[src/rtl/dac_ctrl_pkg.sv]
// Shared constants, state type and step helpers
// for the DDS sweep controller.
package dac_ctrl_pkg;

    localparam int DWELL_W_DEF = 24;

    localparam logic [2:0] ADDR_START = 3'd0;
    localparam logic [2:0] ADDR_STOP  = 3'd1;
    localparam logic [2:0] ADDR_STEP  = 3'd2;
    localparam logic [2:0] ADDR_DWELL = 3'd3;
    localparam logic [2:0] ADDR_WAVE  = 3'd4;
    localparam logic [2:0] ADDR_ATTEN = 3'd5;
    localparam logic [2:0] ADDR_MODE  = 3'd6;

    localparam int MODE_BIDIR = 0;
    localparam int MODE_LOOP  = 1;

    typedef enum logic [1:0] {
        ST_IDLE,
        ST_UP,
        ST_DOWN
    } sweep_state_e;

    // 33-bit arithmetic so the clamp sees overflow/underflow
    function automatic logic [31:0] step_up(
        input logic [31:0] c,
        input logic [31:0] s,
        input logic [31:0] lim
    );
        logic [32:0] t;
        t = {1'b0, c} + {1'b0, s};
        return (t > {1'b0, lim}) ? lim : t[31:0];
    endfunction

    function automatic logic [31:0] step_dn(
        input logic [31:0] c,
        input logic [31:0] s,
        input logic [31:0] lim
    );
        logic [32:0] t;
        t = {1'b0, c} - {1'b0, s};
        return (t[32] || t[31:0] < lim) ? lim : t[31:0];
    endfunction

endpackage

[src/rtl/sweep_dwell_timer.sv]
// Loadable dwell down-counter; expire marks the last
// cycle of a dwell period.
module sweep_dwell_timer #(
    parameter int W = 24
) (
    input  logic         clk,
    input  logic         rst_n,
    input  logic         load,
    input  logic         stop,
    input  logic [W-1:0] dwell,
    output logic         expire
);

    logic [W-1:0] cnt;
    logic         run;

    always_ff @(posedge clk or negedge rst_n) begin
        if (!rst_n) begin
            cnt <= '0;
            run <= 1'b0;
        end else if (stop) begin
            run <= 1'b0;
        end else if (load) begin
            run <= 1'b1;
            cnt <= (dwell == '0) ? '0 : dwell - W'(1);
        end else if (run && cnt != '0) begin
            cnt <= cnt - W'(1);
        end
    end

    assign expire = run && (cnt == '0);

endmodule

[src/rtl/dac_sweep_ctrl.sv]
// DAC configuration registers and automatic
// linear frequency sweep sequencer.
module dac_sweep_ctrl
    import dac_ctrl_pkg::*;
#(
    parameter int DWELL_W = DWELL_W_DEF
) (
    input  logic        clk,
    input  logic        rst_n,
    input  logic        cfg_we,
    input  logic [2:0]  cfg_addr,
    input  logic [31:0] cfg_wdata,
    input  logic        start,
    input  logic        abort,
    output logic [31:0] dac_freq_poff,
    output logic [7:0]  wave_sel,
    output logic [7:0]  attenuation_sel,
    output logic        busy,
    output logic        step_strobe,
    output logic        sweep_done
);

    logic [31:0]        start_r, stop_r, step_r;
    logic [DWELL_W-1:0] dwell_r;
    logic [1:0]         mode_r;

    logic [31:0]        snap_start, snap_stop, snap_step;
    logic [DWELL_W-1:0] snap_dwell;
    logic               snap_bidir, snap_loop;
    logic               init_up, outbound;
    sweep_state_e       state;

    logic [31:0]        e_start, e_stop, e_step;
    logic [DWELL_W-1:0] e_dwell;
    logic [1:0]         e_mode;
    logic               wr_start, run, go;

    logic [31:0]        target;
    logic               arrived, can_rev, finish;
    logic               expire, tmr_load, tmr_stop;
    logic [DWELL_W-1:0] tmr_dwell;

    assign wr_start = cfg_we && cfg_addr == ADDR_START;
    assign run      = state != ST_IDLE;
    assign go       = !run && start && !abort;

    // same-cycle writes are folded into the snapshot
    assign e_start = wr_start ? cfg_wdata : start_r;
    assign e_stop  = (cfg_we && cfg_addr == ADDR_STOP)
                   ? cfg_wdata : stop_r;
    assign e_step  = (cfg_we && cfg_addr == ADDR_STEP)
                   ? cfg_wdata : step_r;
    assign e_dwell = (cfg_we && cfg_addr == ADDR_DWELL)
                   ? cfg_wdata[DWELL_W-1:0] : dwell_r;
    assign e_mode  = (cfg_we && cfg_addr == ADDR_MODE)
                   ? cfg_wdata[1:0] : mode_r;

    assign target  = outbound ? snap_stop : snap_start;
    assign arrived = dac_freq_poff == target
                  || snap_step == '0;
    assign can_rev = snap_bidir && outbound
                  && snap_step != '0
                  && snap_start != snap_stop;
    assign finish  = arrived && !can_rev && !snap_loop;

    always_comb begin
        tmr_load  = go;
        tmr_stop  = 1'b0;
        tmr_dwell = run ? snap_dwell : e_dwell;
        if (run && abort) begin
            tmr_stop = 1'b1;
        end else if (run && expire) begin
            tmr_stop = finish;
            tmr_load = !finish;
        end
    end

    sweep_dwell_timer #(.W(DWELL_W)) u_timer (
        .clk    (clk),
        .rst_n  (rst_n),
        .load   (tmr_load),
        .stop   (tmr_stop),
        .dwell  (tmr_dwell),
        .expire (expire)
    );

    always_ff @(posedge clk or negedge rst_n) begin
        if (!rst_n) begin
            start_r         <= '0;
            stop_r          <= '0;
            step_r          <= '0;
            dwell_r         <= '0;
            mode_r          <= '0;
            wave_sel        <= '0;
            attenuation_sel <= '0;
            snap_start      <= '0;
            snap_stop       <= '0;
            snap_step       <= '0;
            snap_dwell      <= '0;
            snap_bidir      <= 1'b0;
            snap_loop       <= 1'b0;
            init_up         <= 1'b0;
            outbound        <= 1'b0;
            state           <= ST_IDLE;
            dac_freq_poff   <= '0;
            busy            <= 1'b0;
            step_strobe     <= 1'b0;
            sweep_done      <= 1'b0;
        end else begin
            step_strobe <= 1'b0;
            sweep_done  <= 1'b0;
            start_r     <= e_start;
            stop_r      <= e_stop;
            step_r      <= e_step;
            dwell_r     <= e_dwell;
            mode_r      <= e_mode;
            if (cfg_we && cfg_addr == ADDR_WAVE)
                wave_sel <= cfg_wdata[7:0];
            if (cfg_we && cfg_addr == ADDR_ATTEN)
                attenuation_sel <= cfg_wdata[7:0];
            case (state)
                ST_IDLE: begin
                    if (go) begin
                        snap_start    <= e_start;
                        snap_stop     <= e_stop;
                        snap_step     <= e_step;
                        snap_dwell    <= e_dwell;
                        snap_bidir    <= e_mode[MODE_BIDIR];
                        snap_loop     <= e_mode[MODE_LOOP];
                        init_up       <= e_start <= e_stop;
                        outbound      <= 1'b1;
                        state         <= (e_start <= e_stop)
                                       ? ST_UP : ST_DOWN;
                        busy          <= 1'b1;
                        dac_freq_poff <= e_start;
                    end else if (wr_start) begin
                        dac_freq_poff <= cfg_wdata;
                    end
                end
                default: begin
                    if (abort) begin
                        state <= ST_IDLE;
                        busy  <= 1'b0;
                    end else if (expire) begin
                        if (!arrived) begin
                            step_strobe   <= 1'b1;
                            dac_freq_poff <= (state == ST_UP)
                                ? step_up(dac_freq_poff, snap_step, target)
                                : step_dn(dac_freq_poff, snap_step, target);
                        end else if (can_rev) begin
                            step_strobe   <= 1'b1;
                            outbound      <= 1'b0;
                            state <= (state == ST_UP) ? ST_DOWN : ST_UP;
                            dac_freq_poff <= (state == ST_UP)
                                ? step_dn(dac_freq_poff, snap_step, snap_start)
                                : step_up(dac_freq_poff, snap_step, snap_start);
                        end else if (snap_loop) begin
                            step_strobe   <= 1'b1;
                            outbound      <= 1'b1;
                            state         <= init_up ? ST_UP : ST_DOWN;
                            dac_freq_poff <= snap_start;
                        end else begin
                            state      <= ST_IDLE;
                            busy       <= 1'b0;
                            sweep_done <= 1'b1;
                        end
                    end
                end
            endcase
        end
    end

endmodule

[config.mk]
export PLATFORM = asap7
export DESIGN_NAME = dac_sweep_ctrl
export DESIGN_NICKNAME = d
export VERILOG_FILES = /design/src/rtl/dac_ctrl_pkg.sv /design/src/rtl/sweep_dwell_timer.sv /design/src/rtl/dac_sweep_ctrl.sv
export SDC_FILE = /design/constraint.sdc
export NUM_CORES = 1
export LEC_CHECK = 0
export BUFFER_PORTS_ARGS = -buffer_cell BUFx4_ASAP7_75t_R
export CAP_MARGIN = 20
export CORE_ASPECT_RATIO = 1.25
export CORE_MARGIN = 2
export CORE_UTILIZATION = 30
export CORNER = WC
export CTS_BUF_LIST = BUFx16f_ASAP7_75t_R
export CTS_CLUSTER_DIAMETER = 20
export DETAILED_ROUTE_END_ITERATION = 8
export GPL_TIMING_DRIVEN = 0
export PLACE_DENSITY_LB_ADDON = 0.2
export SYNTH_ARGS = -nofsm -noshare
export SYNTH_HDL_FRONTEND = slang
export SYNTH_HIERARCHICAL = 1
export SYNTH_MINIMUM_KEEP_SIZE = 0
export SYNTH_SLANG_ARGS = --single-unit
[constraint.sdc]
# times in ps, capacitances in fF
create_clock -name clk -period 2130 [get_ports clk]
set_input_delay 0 -clock clk [delete_from_list [all_inputs] [get_ports clk]]
set_output_delay 0 -clock clk [all_outputs]
set_load 1 [all_outputs]
==> report_table.html, run 1 <==
<table>
<tr><th>Metric</th><th>Value</th></tr>
<tr><th colspan="2">Clock network</th></tr>
<tr><td>CTS sink cnt</td><td>about 320</td></tr>
<tr><td>Number of H-tree levels</td><td>1</td></tr>
<tr><td>Number of buffers created by CTS</td><td>22</td></tr>
<tr><td>CTS Root Buffer Type</td><td>BUFx16f</td></tr>
<tr><td>Clock transition at path regs</td><td>24 ps</td></tr>
<tr><td>TritonCTS clock tree</td><td>built</td></tr>
<tr><td>Clock Latency Late Sink</td><td>115 ps</td></tr>
<tr><td>Clock Path Buffers</td><td>3</td></tr>
<tr><th colspan="2">Synthesis</th></tr>
<tr><td>Dominant register cell in the synthesized netlist</td><td>DFFASRHQNx1</td></tr>
<tr><td>Syn Area/Cell</td><td>0.130 um2</td></tr>
<tr><td>FFs w/ async S/R, synth</td><td>100%</td></tr>
<tr><td>Syn Inst Count</td><td>3467</td></tr>
<tr><td>Synth Cell Area</td><td>~450 um2</td></tr>
<tr><td>Share of the yosys chip area belonging to registers</td><td>roughly 27%</td></tr>
<tr><td>Yosys warning count</td><td>33</td></tr>
<tr><td>Post-synth cell types</td><td>55</td></tr>
<tr><td>Post-synthesis sequential element count</td><td>324</td></tr>
<tr><th colspan="2">STA</th></tr>
<tr><td>Max Freq</td><td>between 700 and 800 MHz</td></tr>
<tr><td>Max-slew violations</td><td>0</td></tr>
<tr><td>Setup repair after global routing missed its margin</td><td>false</td></tr>
<tr><td>Worst-margin pin slew</td><td>258 ps</td></tr>
<tr><td>Clock Skews</td><td>15.6 ps</td></tr>
<tr><td>Max-slew headroom at the worst pin</td><td>19.3%</td></tr>
<tr><td>Total negative setup slack</td><td>0 ps</td></tr>
<tr><td>Final hold vios</td><td>0</td></tr>
<tr><td>Final worst path period share</td><td>66.6%</td></tr>
<tr><td>Minimum clock period after layout</td><td>1419 ps</td></tr>
<tr><td>Setup-failing EPs final</td><td>0</td></tr>
<tr><th colspan="2">Cells and area</th></tr>
<tr><td>Proportion of layout cells with a drive suffix above 1</td><td>40.2%</td></tr>
<tr><td>Count of antenna diodes in the layout</td><td>0</td></tr>
<tr><td>Multi-input logic area</td><td>~300 um2</td></tr>
<tr><td>Post-route non-filler standard cell count</td><td>roughly 4400</td></tr>
<tr><td>Layout area overhead</td><td>11.9%</td></tr>
<tr><td>Most common cell after layout, fill and taps aside</td><td>BUFx2</td></tr>
<tr><td>Number of nets in the finished design</td><td>4049</td></tr>
<tr><td>Most frequent cells in the layout</td><td>BUFx2, DFFASRHQNx1, TIEHIx1, AO21x1, NAND2x1</td></tr>
<tr><td>Filler instances</td><td>around 7500</td></tr>
<tr><td>Area taken by flip-flops and latches</td><td>123 um2</td></tr>
<tr><th colspan="2">Die</th></tr>
<tr><td>Die height</td><td>roughly 47 um</td></tr>
<tr><td>Top-Level Pins</td><td>around 90</td></tr>
<tr><td>Die X</td><td>38.7 um</td></tr>
<tr><td>Count of standard-cell rows</td><td>159</td></tr>
<tr><td>Initial core utilization</td><td>30.4%</td></tr>
<tr><td>Core Footprint</td><td>1490 um2</td></tr>
<tr><td>Floorplan die area</td><td>1830 um2</td></tr>
<tr><th colspan="2">Worst setup path</th></tr>
<tr><td>Category of cells accounting for the largest share of critical-path delay</td><td>buffers and inverters</td></tr>
<tr><td>Largest fanout on the critical path</td><td>10</td></tr>
<tr><td>Start of the worst register-to-register path</td><td>outbound</td></tr>
<tr><td>Worst setup path endpoint</td><td>u_timer/cnt[15]</td></tr>
<tr><td>Largest stage delay, worst path</td><td>140 ps</td></tr>
<tr><td>R2R setup slack</td><td>711 ps</td></tr>
<tr><td>Cell depth of the worst setup path</td><td>19</td></tr>
<tr><td>Crit path required time</td><td>2204 ps</td></tr>
<tr><td>Capturing element type of the critical path</td><td>flop</td></tr>
<tr><td>Timing startpoint of the critical path</td><td>outbound</td></tr>
<tr><td>Buffers plus inverters on the worst setup path</td><td>7</td></tr>
<tr><td>Critical path, cell by cell</td><td>INVx1 -&gt; BUFx2 -&gt; BUFx2 -&gt; AO21x1 -&gt; XNOR2x2 -&gt; OR5x1 -&gt; OR4x1 -&gt; NAND2x1 -&gt; AND2x2 -&gt; AOI21x1 -&gt; BUFx2 -&gt; AO21x1 -&gt; INVx1 -&gt; AO21x1 -&gt; BUFx2 -&gt; AOI21x1 -&gt; BUFx2 -&gt; OA21x2 -&gt; OAI22x1</td></tr>
<tr><td>FF-to-FF End</td><td>u_timer/cnt[15]</td></tr>
<tr><td>Arrival time of the worst setup path</td><td>1493 ps</td></tr>
<tr><td>Number of cell instances on the worst register-to-register path</td><td>19</td></tr>
<tr><td>Critical Path Start Type</td><td>flop</td></tr>
<tr><td>Most frequent CP cell</td><td>BUFx2</td></tr>
<tr><td>Worst setup path class</td><td>flop to flop</td></tr>
<tr><td>Cell with the largest stage delay on the worst path</td><td>DFFASRHQNx1</td></tr>
<tr><th colspan="2">Detailed routing</th></tr>
<tr><td>Count of unresolved DRC violations after routing</td><td>0</td></tr>
<tr><td>Final ANT Viol Nets</td><td>0</td></tr>
<tr><td>Post-Route WL</td><td>17100 um</td></tr>
<tr><td>Initial DRC Count</td><td>1017</td></tr>
<tr><td>DR vias</td><td>between 30000 and 40000</td></tr>
<tr><td>Detail-routed net length per standard cell</td><td>3.86 um</td></tr>
<tr><td>Average vias per placed instance</td><td>8.59</td></tr>
<tr><td>First drt pass iteration count</td><td>5</td></tr>
<tr><th colspan="2">Global route</th></tr>
<tr><td>Residual overflow from global routing</td><td>0</td></tr>
<tr><td>Layer with the highest usage after global routing</td><td>M3</td></tr>
<tr><td>M4 capacity usage during global routing</td><td>under 10%</td></tr>
<tr><td>M3 Resource Use GR</td><td>24.1%</td></tr>
<tr><td>Maximum number of pins on one net before global-route repair</td><td>82</td></tr>
<tr><td>Global-route wire length before repair</td><td>23000 um</td></tr>
<tr><td>Global-route M2 utilization</td><td>22.9%</td></tr>
<tr><td>Vias in the first global route</td><td>about 32000</td></tr>
<tr><td>Overall Global Routing Usage</td><td>10.6%</td></tr>
<tr><th colspan="2">Status</th></tr>
<tr><td>Status</td><td>finished, final reports clean</td></tr>
<tr><th colspan="2">Placement</th></tr>
<tr><td>Weighted congestion at the end of routability-driven global placement</td><td>0.669</td></tr>
<tr><td>IO buf count</td><td>90</td></tr>
<tr><td>Cells after DPL</td><td>between 4000 and 5000</td></tr>
<tr><td>Total half-perimeter wirelength after legalization and detailed placement</td><td>about 14000 um</td></tr>
<tr><th colspan="2">Min path</th></tr>
<tr><td>Class of the tightest hold or removal check</td><td>primary input to flop</td></tr>
<tr><th colspan="2">Run</th></tr>
<tr><td>Number of max-cap violations</td><td>0</td></tr>
</table>
tightest hold or removal path: cells and delay by family:
kind,cells,cell delay [ps]
compound gates,1,39
buf+inv,3,99
layout make-up:
type                            instances  area share [%]
Multi-Input combinational cell       2617            58.3
Clock buffer                           23            1.46
Inverter                              209            1.83
Sequential cell                       324            24.3
Timing Repair Buffer                  194            3.66
Tie cell                              324            2.81
Tap cell                              398            2.30
Buffer                                315            4.88
Clock inverter                         17           0.453
cell usage after synthesis (18+ instances only):
| library cell | n | area, um2 |
|---|---|---|
| OR2x2 | 71 | 6.21 |
| AO211x2 | 37 | 8.63 |
| DFFASRHQNx1 | 324 | 123 |
| AND4x1 | 95 | 9.70 |
| AO221x1 | 74 | 10.8 |
| OR4x1 | 73 | 7.45 |
| OAI21x1 | 58 | 6.77 |
| OA211x2 | 111 | 12.9 |
| AO32x1 | 46 | 5.37 |
| AO31x2 | 34 | 7.93 |
| AOI21x1 | 48 | 5.60 |
| AO22x1 | 80 | 10.5 |
| OR3x1 | 99 | 8.66 |
| NOR2x1 | 142 | 12.4 |
| AO21x1 | 319 | 27.9 |
| OA21x2 | 191 | 19.5 |
| AND2x2 | 227 | 19.9 |
| BUFx3 | 38 | 3.32 |
| XOR2x2 | 65 | 10.4 |
| AND5x1 | 26 | 3.03 |
| BUFx2 | 258 | 18.8 |
| XNOR2x2 | 195 | 31.3 |
| NAND2x1 | 259 | 22.7 |
| AND3x1 | 143 | 12.5 |
| INVx1 | 201 | 8.79 |
| MAJx2 | 60 | 7.87 |
| OA22x2 | 24 | 3.50 |
| OR5x1 | 18 | 2.10 |
| AOI211x1 | 19 | 3.32 |
metal layers:
| layer | vias up | wire, um | share of wire [%] |
|---|---|---|---|
| M1 | 13200 | - | - |
| M2 | 22300 | 6180 | 36 |
| M3 | 2180 | 9100 | 53 |
| M4 | 258 | 1140 | 6.7 |
| M5 | 6 | 642 | 3.8 |
| M6 | 2 | 2 | 0.012 |
| M7 | - | 0 | 0 |
registers in the layout, indices dropped and copies added (netlist names), 2 cells and up:
signal           cells
step_r              32
state                2
snap_dwell          24
mode_r               2
stop_r              32
u_timer/cnt         24
dwell_r             24
snap_step           32
snap_stop           32
start_r             32
wave_sel             8
dac_freq_poff       32
attenuation_sel      8
snap_start          32
timing repair:
item,4_1_cts,5_1_grt
setup buffers,0,0
hold buffers,100,0
hold endpoints to repair,372,0
worst min-delay path by stage:
stage,from,cells past startpoint,endpoint
CTS,cfg_wdata[27],4,step_r[27]
global route,cfg_wdata[29],4,start_r[29]
detailed placement,rst_n,1,wave_sel[3]
finish,cfg_wdata[23],4,dwell_r[23]
global placement,cfg_wdata[25],2,step_r[25]
floorplan,rst_n,0,attenuation_sel[0]
stage by stage:
stage | setup slack [ps] | hold slack, ps | utilization [%] | instance area [um2]
global placement | 745 | 62.8 | 32.7 | 486
floorplan | 1036 | -28.2 | - | 465
detailed placement | 739 | 19.2 | 32.8 | 488
CTS | 740 | 0.142 | 34.0 | 505
global route | 689 | 3.69 | 34.0 | 505
finish | 711 | 9.64 | 34.0 | 505
cells by family after synthesis:
family | Yosys count | synth area share [%]
AO/OA/AOI/OAI | 1103 | 29.6
AND/OR/NAND/NOR | 1188 | 24.4
XOR/XNOR | 264 | 9.40
adder cells (fa/ha/maj) | 62 | 1.84
flip-flops | 324 | 27.2
buffers and inverters | 524 | 7.52
other | 2 | 0.0194
Power of run 1 is not shown: default switching activity piles up to over one toggle a cycle in this logic, so the estimate is an artifact.
==> inputs of run 2 (changes only) <==
- clock period: 2130 -> 1360 ps (I/O delays scaled with it)
==> report_table.html, run 2 (synthesis results as in run 1) <==
<table>
<tr><th>Metric</th><th>Value</th></tr>
<tr><th colspan="2">STA</th></tr>
<tr><td>Max-slew violations</td><td>0</td></tr>
<tr><td>Max Freq</td><td>743 MHz</td></tr>
<tr><td>Setup-failing EPs final</td><td>0</td></tr>
<tr><td>Final hold vios</td><td>0</td></tr>
<tr><td>Total negative setup slack</td><td>0 ps</td></tr>
<tr><td>Minimum clock period after layout</td><td>1345 ps</td></tr>
<tr><td>Final worst path period share</td><td>98.9%</td></tr>
<tr><td>Max-slew headroom at the worst pin</td><td>23.1%</td></tr>
<tr><td>Clock Skews</td><td>between 15 and 20 ps</td></tr>
<tr><td>Worst-margin pin slew</td><td>roughly 250 ps</td></tr>
<tr><td>Setup repair after global routing missed its margin</td><td>false</td></tr>
<tr><td>Worst hold-check slack</td><td>9.68 ps</td></tr>
<tr><th colspan="2">Run</th></tr>
<tr><td>Number of max-cap violations</td><td>0</td></tr>
<tr><th colspan="2">Worst setup path</th></tr>
<tr><td>Most frequent CP cell</td><td>BUFx2</td></tr>
<tr><td>Arrival time of the worst setup path</td><td>about 1400 ps</td></tr>
<tr><td>Largest stage delay, worst path</td><td>107 ps</td></tr>
<tr><td>Crit path required time</td><td>1434 ps</td></tr>
<tr><td>Critical Path Start Type</td><td>flop</td></tr>
<tr><td>Cell with the largest stage delay on the worst path</td><td>DFFASRHQNx1</td></tr>
<tr><td>Buffers plus inverters on the worst setup path</td><td>6</td></tr>
<tr><td>Critical path, cell by cell</td><td>BUFx3 -&gt; BUFx2 -&gt; AND2x2 -&gt; AO21x1 -&gt; XNOR2x2 -&gt; OR4x1 -&gt; OR5x1 -&gt; OR4x1 -&gt; NAND2x2 -&gt; AND2x2 -&gt; AOI21x1 -&gt; BUFx2 -&gt; AO21x1 -&gt; INVx1 -&gt; AO21x1 -&gt; BUFx2 -&gt; AOI21x1 -&gt; BUFx2 -&gt; OA21x2 -&gt; OAI22x1</td></tr>
<tr><td>Worst setup path class</td><td>flop to flop</td></tr>
<tr><td>Capturing element type of the critical path</td><td>flop</td></tr>
<tr><td>Category of cells accounting for the largest share of critical-path delay</td><td>buffers and inverters</td></tr>
<tr><td>Largest fanout on the critical path</td><td>10</td></tr>
<tr><th colspan="2">Clock network</th></tr>
<tr><td>CTS sink cnt</td><td>324</td></tr>
<tr><td>Clock transition at path regs</td><td>24 ps</td></tr>
<tr><td>CTS Root Buffer Type</td><td>BUFx16f</td></tr>
<tr><td>TritonCTS clock tree</td><td>built</td></tr>
<tr><td>Clock Latency Late Sink</td><td>between 100 and 150 ps</td></tr>
<tr><td>Number of buffers created by CTS</td><td>22</td></tr>
<tr><td>Number of H-tree levels</td><td>1</td></tr>
<tr><td>Clock Path Buffers</td><td>3</td></tr>
<tr><th colspan="2">Min path</th></tr>
<tr><td>Class of the tightest hold or removal check</td><td>primary input to flop</td></tr>
<tr><th colspan="2">Die</th></tr>
<tr><td>Floorplan die area</td><td>about 1800 um2</td></tr>
<tr><td>Die height</td><td>47.4 um</td></tr>
<tr><td>Core Footprint</td><td>1490 um2</td></tr>
<tr><td>Top-Level Pins</td><td>slightly above 90</td></tr>
<tr><td>Count of standard-cell rows</td><td>159</td></tr>
<tr><td>Die X</td><td>38.7 um</td></tr>
<tr><td>Initial core utilization</td><td>30.4%</td></tr>
<tr><th colspan="2">Global route</th></tr>
<tr><td>Residual overflow from global routing</td><td>0</td></tr>
<tr><td>Overall Global Routing Usage</td><td>about a tenth</td></tr>
<tr><td>Global-route wire length before repair</td><td>23100 um</td></tr>
<tr><td>Maximum number of pins on one net before global-route repair</td><td>between 80 and 90</td></tr>
<tr><td>Vias in the first global route</td><td>31900</td></tr>
<tr><th colspan="2">Detailed routing</th></tr>
<tr><td>Final ANT Viol Nets</td><td>0</td></tr>
<tr><td>Initial DRC Count</td><td>1011</td></tr>
<tr><td>Routed length on M4</td><td>1150 um</td></tr>
<tr><td>Average vias per placed instance</td><td>8.61</td></tr>
<tr><td>Post-Route WL</td><td>17100 um</td></tr>
<tr><td>M3 routed WL</td><td>between 9000 and 10000 um</td></tr>
<tr><td>DR vias</td><td>38100</td></tr>
<tr><td>Count of unresolved DRC violations after routing</td><td>0</td></tr>
<tr><td>First drt pass iteration count</td><td>5</td></tr>
<tr><td>Wire length on M2</td><td>roughly 6200 um</td></tr>
<tr><td>Detail-routed net length per standard cell</td><td>3.86 um</td></tr>
<tr><th colspan="2">Cells and area</th></tr>
<tr><td>Count of antenna diodes in the layout</td><td>0</td></tr>
<tr><td>Number of nets in the finished design</td><td>just over 4000</td></tr>
<tr><td>Layout area overhead</td><td>12.0%</td></tr>
<tr><td>Multi-input logic area</td><td>slightly below 300 um2</td></tr>
<tr><td>Layout Utilization</td><td>roughly a third</td></tr>
<tr><td>Filler instances</td><td>7486</td></tr>
<tr><td>Most frequent cells in the layout</td><td>BUFx2, DFFASRHQNx1, TIEHIx1, AO21x1, NAND2x1</td></tr>
<tr><td>Area taken by flip-flops and latches</td><td>123 um2</td></tr>
<tr><td>Most common cell after layout, fill and taps aside</td><td>BUFx2</td></tr>
<tr><td>Proportion of layout cells with a drive suffix above 1</td><td>40.3%</td></tr>
<tr><th colspan="2">Placement</th></tr>
<tr><td>Total half-perimeter wirelength after legalization and detailed placement</td><td>13700 um</td></tr>
<tr><td>IO buf count</td><td>90</td></tr>
<tr><td>Weighted congestion at the end of routability-driven global placement</td><td>0.669</td></tr>
<tr><th colspan="2">Status</th></tr>
<tr><td>Status</td><td>finished, final reports clean</td></tr>
</table>
## run 2: cell count changes in the layout (fill, tap and decap cells not counted), sizes merged
cell	before	now
BUF	532	533
## run 2: timing repair
action / 4_1_cts / 5_1_grt
hold buffers: 100 / 0
pin swaps: 0 / 0
endpoints found under the hold margin: 372 / 0
endpoints found under the setup margin: 19 / 5
setup buffers: 1 / 0
## run 2: through the flow
stage / cells / worst slack, ps / area [um2]
5_1_grt: 4422 / 0.699 / 505
6_report: 4422 / 14.7 / 505
3_5_place_dp: 4281 / -30.5 / 488
3_3_place_gp: 4277 / -24.9 / 486
2_1_floorplan: 3789 / 266 / 465
4_1_cts: 4422 / 35.6 / 505
## run 2: routing by layer
layer,GRT usage (%),vias up
M2,22.9,22400
M6,0,2
M5,2.60,4
M7,0,-
M1,-,13200
M3,24.1,2217
M4,1.48,300
## run 2: layout make-up
type / instances / area share, %
plain buffers: 315 / 4.88
clock buffers: 23 / 1.46
clock inverters: 17 / 0.453
inverters: 209 / 1.83
multi-input cells: 2617 / 58.3
flip-flops and latches: 324 / 24.3
well taps: 398 / 2.30
tie cells: 324 / 2.81
repair buffers: 195 / 3.67
## run 2: worst paths after layout
| kind | cells past startpoint | slack (ps) | from | to |
|---|---|---|---|---|
| worst max-delay path | 20 | 15 | outbound | u_timer/cnt[15] |
| worst min-delay path | 4 | 10 | cfg_wdata[23] | dwell_r[23] |
| worst max register to register | 20 | 15 | outbound | u_timer/cnt[15] |
| worst min register to register | 1 | 89 | u_timer/cnt[15] | u_timer/cnt[15] |
| max in group asynchronous | 9 | 996 | rst_n | snap_step[27] |
| min in group asynchronous | 6 | 25 | rst_n | snap_dwell[4] |
## run 2: worst min-delay path, stage by stage
cell and delay [ps]:
BUFx2 23, BUFx4 47, OA21x2 39, BUFx2 29
Power of run 2 is left out for the same reason.
